### src/rtl/seq_bank1_pkg.sv
// Shared encodings for the bank1 descriptor slot table: slot status values and write field codes.
package seq_bank1_pkg;

    localparam logic [1:0] ST_IDLE    = 2'b00;
    localparam logic [1:0] ST_PENDING = 2'b01;
    localparam logic [1:0] ST_RUNNING = 2'b10;
    localparam logic [1:0] ST_DONE    = 2'b11;

    localparam logic [2:0] FLD_SRC_ADDR = 3'd0;
    localparam logic [2:0] FLD_SRC_SIZE = 3'd1;
    localparam logic [2:0] FLD_DST_ADDR = 3'd2;
    localparam logic [2:0] FLD_DST_SIZE = 3'd3;
    localparam logic [2:0] FLD_STATUS   = 3'd4;

endpackage

### src/rtl/seq_bank1_slot.sv
// One bank1 descriptor slot: field registers, status FSM and saturating cycle profile counter.
module seq_bank1_slot
    import seq_bank1_pkg::*;
#(
    parameter int SRC_ADDR_W = 32,
    parameter int SRC_SIZE_W = 26,
    parameter int DST_ADDR_W = 32,
    parameter int DST_SIZE_W = 26,
    parameter int PROFILE_W  = 32,
    parameter int DATA_W     = 32
) (
    input  logic                  clk,
    input  logic                  reset,
    input  logic                  wr_sel_i,
    input  logic [2:0]            wr_field_i,
    input  logic [DATA_W-1:0]     wr_data_i,
    input  logic                  start_i,
    input  logic                  finish_i,
    output logic [SRC_ADDR_W-1:0] src_addr_o,
    output logic [SRC_SIZE_W-1:0] src_size_o,
    output logic [DST_ADDR_W-1:0] dst_addr_o,
    output logic [DST_SIZE_W-1:0] dst_size_o,
    output logic [1:0]            status_o,
    output logic [PROFILE_W-1:0]  profile_o,
    output logic                  wr_reject_o
);

    logic [SRC_ADDR_W-1:0] src_addr_q, src_addr_d;
    logic [SRC_SIZE_W-1:0] src_size_q, src_size_d;
    logic [DST_ADDR_W-1:0] dst_addr_q, dst_addr_d;
    logic [DST_SIZE_W-1:0] dst_size_q, dst_size_d;
    logic [1:0]            status_q, status_d;
    logic [PROFILE_W-1:0]  profile_q, profile_d;
    logic                  running;

    assign running = (status_q == ST_RUNNING);

    // NOTE: every variable gets its hold value first so no path leaves it unassigned (no latch).
    always_comb begin
        src_addr_d  = src_addr_q;
        src_size_d  = src_size_q;
        dst_addr_d  = dst_addr_q;
        dst_size_d  = dst_size_q;
        status_d    = status_q;
        profile_d   = profile_q;
        wr_reject_o = 1'b0;

        if (wr_sel_i) begin
            case (wr_field_i)
                FLD_SRC_ADDR, FLD_SRC_SIZE, FLD_DST_ADDR, FLD_DST_SIZE: begin
                    if (running) begin
                        wr_reject_o = 1'b1;
                    end else begin
                        status_d = ST_PENDING;
                        case (wr_field_i)
                            FLD_SRC_ADDR: src_addr_d = wr_data_i[SRC_ADDR_W-1:0];
                            FLD_SRC_SIZE: src_size_d = wr_data_i[SRC_SIZE_W-1:0];
                            FLD_DST_ADDR: dst_addr_d = wr_data_i[DST_ADDR_W-1:0];
                            default:      dst_size_d = wr_data_i[DST_SIZE_W-1:0];
                        endcase
                    end
                end
                FLD_STATUS: begin
                    if (running) wr_reject_o = 1'b1;
                    else         status_d    = wr_data_i[1:0];
                end
                default: ;
            endcase
        end

        // Sequencer events are evaluated after the write so their status change wins.
        if (running && profile_q != '1) profile_d = profile_q + 1'b1;
        if (start_i) begin
            if (status_q == ST_PENDING) begin
                status_d  = ST_RUNNING;
                profile_d = '0;
            end
        end else if (finish_i && running) begin
            status_d = ST_DONE;
        end
    end

    // NOTE: the slot registers are a handful of flops, not a RAM, so all of them take the reset.
    always_ff @(posedge clk or negedge reset) begin
        if (!reset) begin
            src_addr_q <= '0;
            src_size_q <= '0;
            dst_addr_q <= '0;
            dst_size_q <= '0;
            status_q   <= ST_IDLE;
            profile_q  <= '0;
        end else begin
            // NOTE: non-blocking so every flop samples pre-edge values.
            src_addr_q <= src_addr_d;
            src_size_q <= src_size_d;
            dst_addr_q <= dst_addr_d;
            dst_size_q <= dst_size_d;
            status_q   <= status_d;
            profile_q  <= profile_d;
        end
    end

    assign src_addr_o = src_addr_q;
    assign src_size_o = src_size_q;
    assign dst_addr_o = dst_addr_q;
    assign dst_size_o = dst_size_q;
    assign status_o   = status_q;
    assign profile_o  = profile_q;

endmodule

### src/rtl/seq_bank1_slot_table.sv
// Bank1 descriptor store: decodes write/sequencer ports onto per-slot enables and muxes the read port.
module seq_bank1_slot_table
    import seq_bank1_pkg::*;
#(
    parameter int BANK1_INDEX_WIDTH    = 3,
    parameter int BANK1_SRC_ADDR_WIDTH = 32,
    parameter int BANK1_SRC_SIZE_WIDTH = 26,
    parameter int BANK1_DST_ADDR_WIDTH = 32,
    parameter int BANK1_DST_SIZE_WIDTH = 26,
    parameter int BANK1_STATUS_WIDTH   = 2,
    parameter int BANK1_PROFILE_WIDTH  = 32,
    parameter int DATA_WIDTH           = 32
) (
    input  logic                            clk,
    input  logic                            reset,
    input  logic                            wr_en,
    input  logic [BANK1_INDEX_WIDTH-1:0]    wr_index,
    input  logic [2:0]                      wr_field,
    input  logic [DATA_WIDTH-1:0]           wr_data,
    output logic                            wr_err,
    input  logic                            rd_req,
    input  logic [BANK1_INDEX_WIDTH-1:0]    rd_index,
    output logic [BANK1_SRC_ADDR_WIDTH-1:0] rd_src_addr,
    output logic [BANK1_SRC_SIZE_WIDTH-1:0] rd_src_size,
    output logic [BANK1_DST_ADDR_WIDTH-1:0] rd_dst_addr,
    output logic [BANK1_DST_SIZE_WIDTH-1:0] rd_dst_size,
    output logic [BANK1_STATUS_WIDTH-1:0]   rd_status,
    output logic [BANK1_PROFILE_WIDTH-1:0]  rd_profile,
    output logic                            rd_ready,
    input  logic [BANK1_INDEX_WIDTH-1:0]    seq_index,
    input  logic                            seq_start,
    input  logic                            seq_finish,
    output logic [BANK1_STATUS_WIDTH-1:0]   seq_slot_status
);

    localparam int SLOTS = 2 ** BANK1_INDEX_WIDTH;

    logic [BANK1_SRC_ADDR_WIDTH-1:0] src_addr_a [SLOTS];
    logic [BANK1_SRC_SIZE_WIDTH-1:0] src_size_a [SLOTS];
    logic [BANK1_DST_ADDR_WIDTH-1:0] dst_addr_a [SLOTS];
    logic [BANK1_DST_SIZE_WIDTH-1:0] dst_size_a [SLOTS];
    logic [BANK1_STATUS_WIDTH-1:0]   status_a   [SLOTS];
    logic [BANK1_PROFILE_WIDTH-1:0]  profile_a  [SLOTS];
    logic [SLOTS-1:0]                reject_vec;
    logic                            wr_err_q, wr_err_d;

    for (genvar g = 0; g < SLOTS; g++) begin : g_slot
        seq_bank1_slot #(
            .SRC_ADDR_W (BANK1_SRC_ADDR_WIDTH),
            .SRC_SIZE_W (BANK1_SRC_SIZE_WIDTH),
            .DST_ADDR_W (BANK1_DST_ADDR_WIDTH),
            .DST_SIZE_W (BANK1_DST_SIZE_WIDTH),
            .PROFILE_W  (BANK1_PROFILE_WIDTH),
            .DATA_W     (DATA_WIDTH)
        ) u_slot (
            .clk         (clk),
            .reset       (reset),
            .wr_sel_i    (wr_en && (wr_index == BANK1_INDEX_WIDTH'(g))),
            .wr_field_i  (wr_field),
            .wr_data_i   (wr_data),
            .start_i     (seq_start && (seq_index == BANK1_INDEX_WIDTH'(g))),
            .finish_i    (seq_finish && (seq_index == BANK1_INDEX_WIDTH'(g))),
            .src_addr_o  (src_addr_a[g]),
            .src_size_o  (src_size_a[g]),
            .dst_addr_o  (dst_addr_a[g]),
            .dst_size_o  (dst_size_a[g]),
            .status_o    (status_a[g]),
            .profile_o   (profile_a[g]),
            .wr_reject_o (reject_vec[g])
        );
    end

    assign wr_err_d = |reject_vec;

    always_ff @(posedge clk or negedge reset) begin
        if (!reset) wr_err_q <= 1'b0;
        else        wr_err_q <= wr_err_d;
    end

    assign wr_err = wr_err_q;

    // Read port shows registered contents, so a same-cycle update is seen only after the edge.
    always_comb begin
        rd_src_addr = '0;
        rd_src_size = '0;
        rd_dst_addr = '0;
        rd_dst_size = '0;
        rd_status   = '0;
        rd_profile  = '0;
        if (rd_req) begin
            rd_src_addr = src_addr_a[rd_index];
            rd_src_size = src_size_a[rd_index];
            rd_dst_addr = dst_addr_a[rd_index];
            rd_dst_size = dst_size_a[rd_index];
            rd_status   = status_a[rd_index];
            rd_profile  = profile_a[rd_index];
        end
    end

    assign rd_ready        = rd_req;
    assign seq_slot_status = status_a[seq_index];

endmodule

### config.mk
export PLATFORM = asap7
export DESIGN_NAME = seq_bank1_slot_table
export DESIGN_NICKNAME = d
export VERILOG_FILES = /design/src/rtl/seq_bank1_pkg.sv /design/src/rtl/seq_bank1_slot.sv /design/src/rtl/seq_bank1_slot_table.sv
export SDC_FILE = /design/constraint.sdc
export NUM_CORES = 2
export LEC_CHECK = 0
export BUFFER_PORTS_ARGS = -buffer_cell BUFx2_ASAP7_75t_R
export CORE_AREA = 2 2 49.6 49.8
export CORNER = BC
export DETAILED_ROUTE_END_ITERATION = 6
export DIE_AREA = 0 0 51.6 51.8
export GPL_TIMING_DRIVEN = 0
export PLACE_DENSITY = 0.61
export SLEW_MARGIN = 40
export SYNTH_ARGS = -nofsm -noshare
export SYNTH_HDL_FRONTEND = slang
export SYNTH_HIERARCHICAL = 1
export SYNTH_MINIMUM_KEEP_SIZE = 0
export SYNTH_SLANG_ARGS = --single-unit
### constraint.sdc
# times in ps, capacitances in fF
create_clock -name clk -period 680 [get_ports clk]
set_input_delay 136 -clock clk [delete_from_list [all_inputs] [get_ports clk]]
set_output_delay 136 -clock clk [all_outputs]
set_load 3 [all_outputs]
==> impl_metrics.csv <==
group,metric,value,unit
run_status,outcome,"finished, final reports clean",
floorplanning,core,2260,sq um
power,p_sw,2.80,mW
worst_setup_path,max_stage_delay,42,ps
worst_setup_path,critical_path_required,544,ps
finish,syn2layout_area_growth,12.8,%
drt,drcViolationCount,0,
worst_setup_path,crit_chain,"BUFx2 -> INVx1 -> OR2x2 -> BUFx2 -> BUFx2 -> OA211x2 -> BUFx2",
grt,grt_max_degree,81,
sta,final.setup.tns,0,ps
power,power.leakage,597,nW
finish,layout-drive-gt1-share,25.4,%
power,combPwrFrac,31.1,%
placement,globalplace.congestion,0.636,
clocking,insertion_delay,79,ps
synth,postSynth.asyncResetShare,100,%
synth,synth_seq_cells,1201,
sta,rsz0062_at_grt,"false",
synth,synth_top_area_cell,"DFFASRHQNx1",
synth,synthDominantCellAreaShare,44.9,%
worst_setup_path,crit_slowest_cell,"BUFx2",
worst_setup_path,crit_top_cell,"BUFx2",
synth,synth_common_cells,"1544 x INVx1, 1287 x AO21x1, 1201 x DFFASRHQNx1",
floorplanning,die_w,51.6,um
sta,fin_crit_sh,75.3,%
grt,overflow,0,
sta,finalClockSkew,8.46,ps
floorplanning,rows,176,
power,clockPowerShare,29.6,%
worst_hold_path,min_path_type,"flip-flop to flip-flop",
clocking,root_buffer,"BUFx16f",
drt,wl_m3,15300,um
drt,wl,30600,um
floorplanning,die_area,2670,sq um
worst_setup_path,start_kind,"input pin",
synth,syn_avg_cell_area,0.129,sq um
clocking,post_cts_resized,0,
finish,n_antenna_cell,0,
drt,drtIter0Drc,2085,
synth,netlist_area,1010,sq um
drt,routed_via_density,7.84,
clocking,cts_buffers,68,
power,intPower,5.83,mW
power,swShare,32.4,%
worst_setup_path,crit_fanout,10,
worst_setup_path,path_class,"input pin to output port",
sta,worstMarginPinSlew,202,ps
clocking,clkSlewWorstSetupHoldPaths,13,ps
finish,nNetsFinal,9436,
sta,min_period,512,ps
worst_setup_path,r2r_end,"g_slot[4].u_slot/dst_addr_o[21]",
power,seqPwrFrac,39.3,%
clocking,cts_tree,"built",
synth,ys_warn_count,40,
clocking,clock_sinks,1201,
run,drv_cap,0,
synth,yosys-top-cells-area,"DFFASRHQNx1 45%, AO21x1 11%, INVx1 6.7%, OA211x2 5.9%, AND2x2 4.9%",
finish,nFillCells,12200,
placement,io_buffers,199,
worst_setup_path,r2r_setup_slack,369,ps
power,vdd_drop_max,4.66,mV
grt,grtUsageTotal,13.3,%
worst_setup_path,crit_path_end_kind,"output port",
synth,synth_flop_cell,"DFFASRHQNx1",
drt,wl_per_cell,3.10,um
floorplanning,dieHeight,51.8,um
sta,setup_viol,0,
clocking,ctsHoldBuffers,0,
synth,synth_cells,7883,
drt,antenna_left,0,
drt,routed-via-count,77400,
placement,hpwl,22100,um
sta,hold_violations,0,
drt,dr_wl_m4,3680,um
floorplanning,pin_count,204,
grt,grt_pass1_wl,43200,um
worst_setup_path,crit_path_start,"rd_index[2]",
worst_setup_path,crit_arrival,376,ps
power,powerDensity,7550,nW/um^2
sta,fmax,1.95,GHz
synth,synth_most_common_cell,"INVx1",
synth,synth_seq_area_share,44.9,%
worst_setup_path,rr_worst_depth,8,
floorplanning,initial_core_util,44.9,%
synth,ys_types,48,
clocking,cts_buffer_depth,3,
clocking,postCtsSetupBuffers,0,
grt,grt_pass1_vias,66200,
drt,m2Wirelength,11000,um
worst_setup_path,crit_end,"rd_src_size[0]",
worst_setup_path,r2r_start,"g_slot[4].u_slot/status_o[0]",
drt,first_pass_iters,4,
sta,final_max_slew_viol_count,0,
sta,whs,40.9,ps
sta,slew_headroom,36.8,%
clocking,ctsHtreeMaxLevel,3,
how the worst min path moves through the flow:
stage | from | end | slack [ps] | cells after the start
finish | g_slot[1].u_slot/profile_o[31] | g_slot[1].u_slot/profile_o[31] | 41 | 1
detailed placement | g_slot[1].u_slot/profile_o[31] | g_slot[1].u_slot/profile_o[31] | 41 | 1
global placement | g_slot[2].u_slot/profile_o[31] | g_slot[2].u_slot/profile_o[31] | 40 | 1
floorplan | g_slot[0].u_slot/profile_o[31] | g_slot[0].u_slot/profile_o[31] | 39 | 1
global route | g_slot[1].u_slot/profile_o[31] | g_slot[1].u_slot/profile_o[31] | 42 | 1
CTS | reset | g_slot[4].u_slot/profile_o[4] | 39 | 1
registers in the layout (all words and copies together) (netlist names):
register                  flops
g_slot.u_slot/src_addr_o    256
g_slot.u_slot/profile_o     256
wr_err                        1
g_slot.u_slot/src_size_o    208
g_slot.u_slot/status_o       16
g_slot.u_slot/dst_addr_o    256
g_slot.u_slot/dst_size_o    208
per-stage QoR:
stage	std cells	worst slack (ps)	util [%]	area (sq um)	total power, mW
floorplan	9075	283	-	1070	5.59
global placement	9715	-1247	48.4	1090	6.22
detailed placement	9737	178	48.7	1100	6.08
CTS	9858	177	50.4	1140	8.60
global route	9878	166	50.6	1140	8.85
finish	9878	168	50.6	1140	8.63
final cells by class:
| cell class | count | area [sq um] | share of cell area (%) |
|---|---|---|---|
| sequential | 1201 | 455 | 39.8 |
| multi-input combinational | 4631 | 450 | 39.3 |
| inverter | 1546 | 67.7 | 5.92 |
| tie | 1201 | 52.5 | 4.59 |
| buffer | 496 | 40.2 | 3.52 |
| clock buffer | 102 | 35.1 | 3.07 |
| timing repair buffer | 241 | 27.6 | 2.41 |
| tap | 441 | 12.9 | 1.12 |
| clock inverter | 19 | 2.39 | 0.209 |
worst max-delay path: cells and delay by family:
family | cells | cell delay (ps)
AO/OA/AOI/OAI | 1 | 31
buffers and inverters | 5 | 151
AND/OR/NAND/NOR | 1 | 31
logic make-up (layout without fill, tap and decap cells):
group,after synthesis,in the layout,synth area share [%]
compound gates,2340,2340,23.2
xor+xnor,59,59,0.935
buf+inv,2042,2404,10.6
simple gates,2232,2232,20.3
flops,1201,1201,44.9
other cells,9,1201,0.0388
power groups by stage:
stage / combinational [mW] / clock (mW) / sequential (mW)
floorplan: 2.20 / 0 / 3.39
global placement: 2.60 / 0 / 3.62
detailed placement: 2.64 / 0 / 3.44
CTS: 2.65 / 2.56 / 3.39
global route: 2.80 / 2.63 / 3.42
finish: 2.68 / 2.55 / 3.40
routing by layer:
| metal | up-vias | global-route usage (%) | share of wire, % |
|---|---|---|---|
| M1 | 27200 | - | - |
| M2 | 44000 | 31.2 | 36 |
| M3 | 5731 | 27.8 | 50 |
| M4 | 414 | 3.67 | 12 |
| M5 | 12 | 1.95 | 2.1 |
| M6 | 8 | 0.00228 | 0.029 |
| M7 | - | 0.112 | 0.11 |
cells in the final DEF (no fill, tap or decap), drive strengths merged, types with 74 or more instances in the layout:
| master | instances |
|---|---|
| AND2 | 585 |
| AND3 | 399 |
| AO21 | 1287 |
| BUF | 839 |
| DFFASRHQN | 1201 |
| INV | 1562 |
| NAND2 | 372 |
| NOR2 | 517 |
| OA21 | 222 |
| OA211 | 517 |
| OAI21 | 229 |
| OR2 | 74 |
| OR3 | 110 |
| TIEHI | 1201 |
Note: power is estimated with default switching activity, not from simulation.
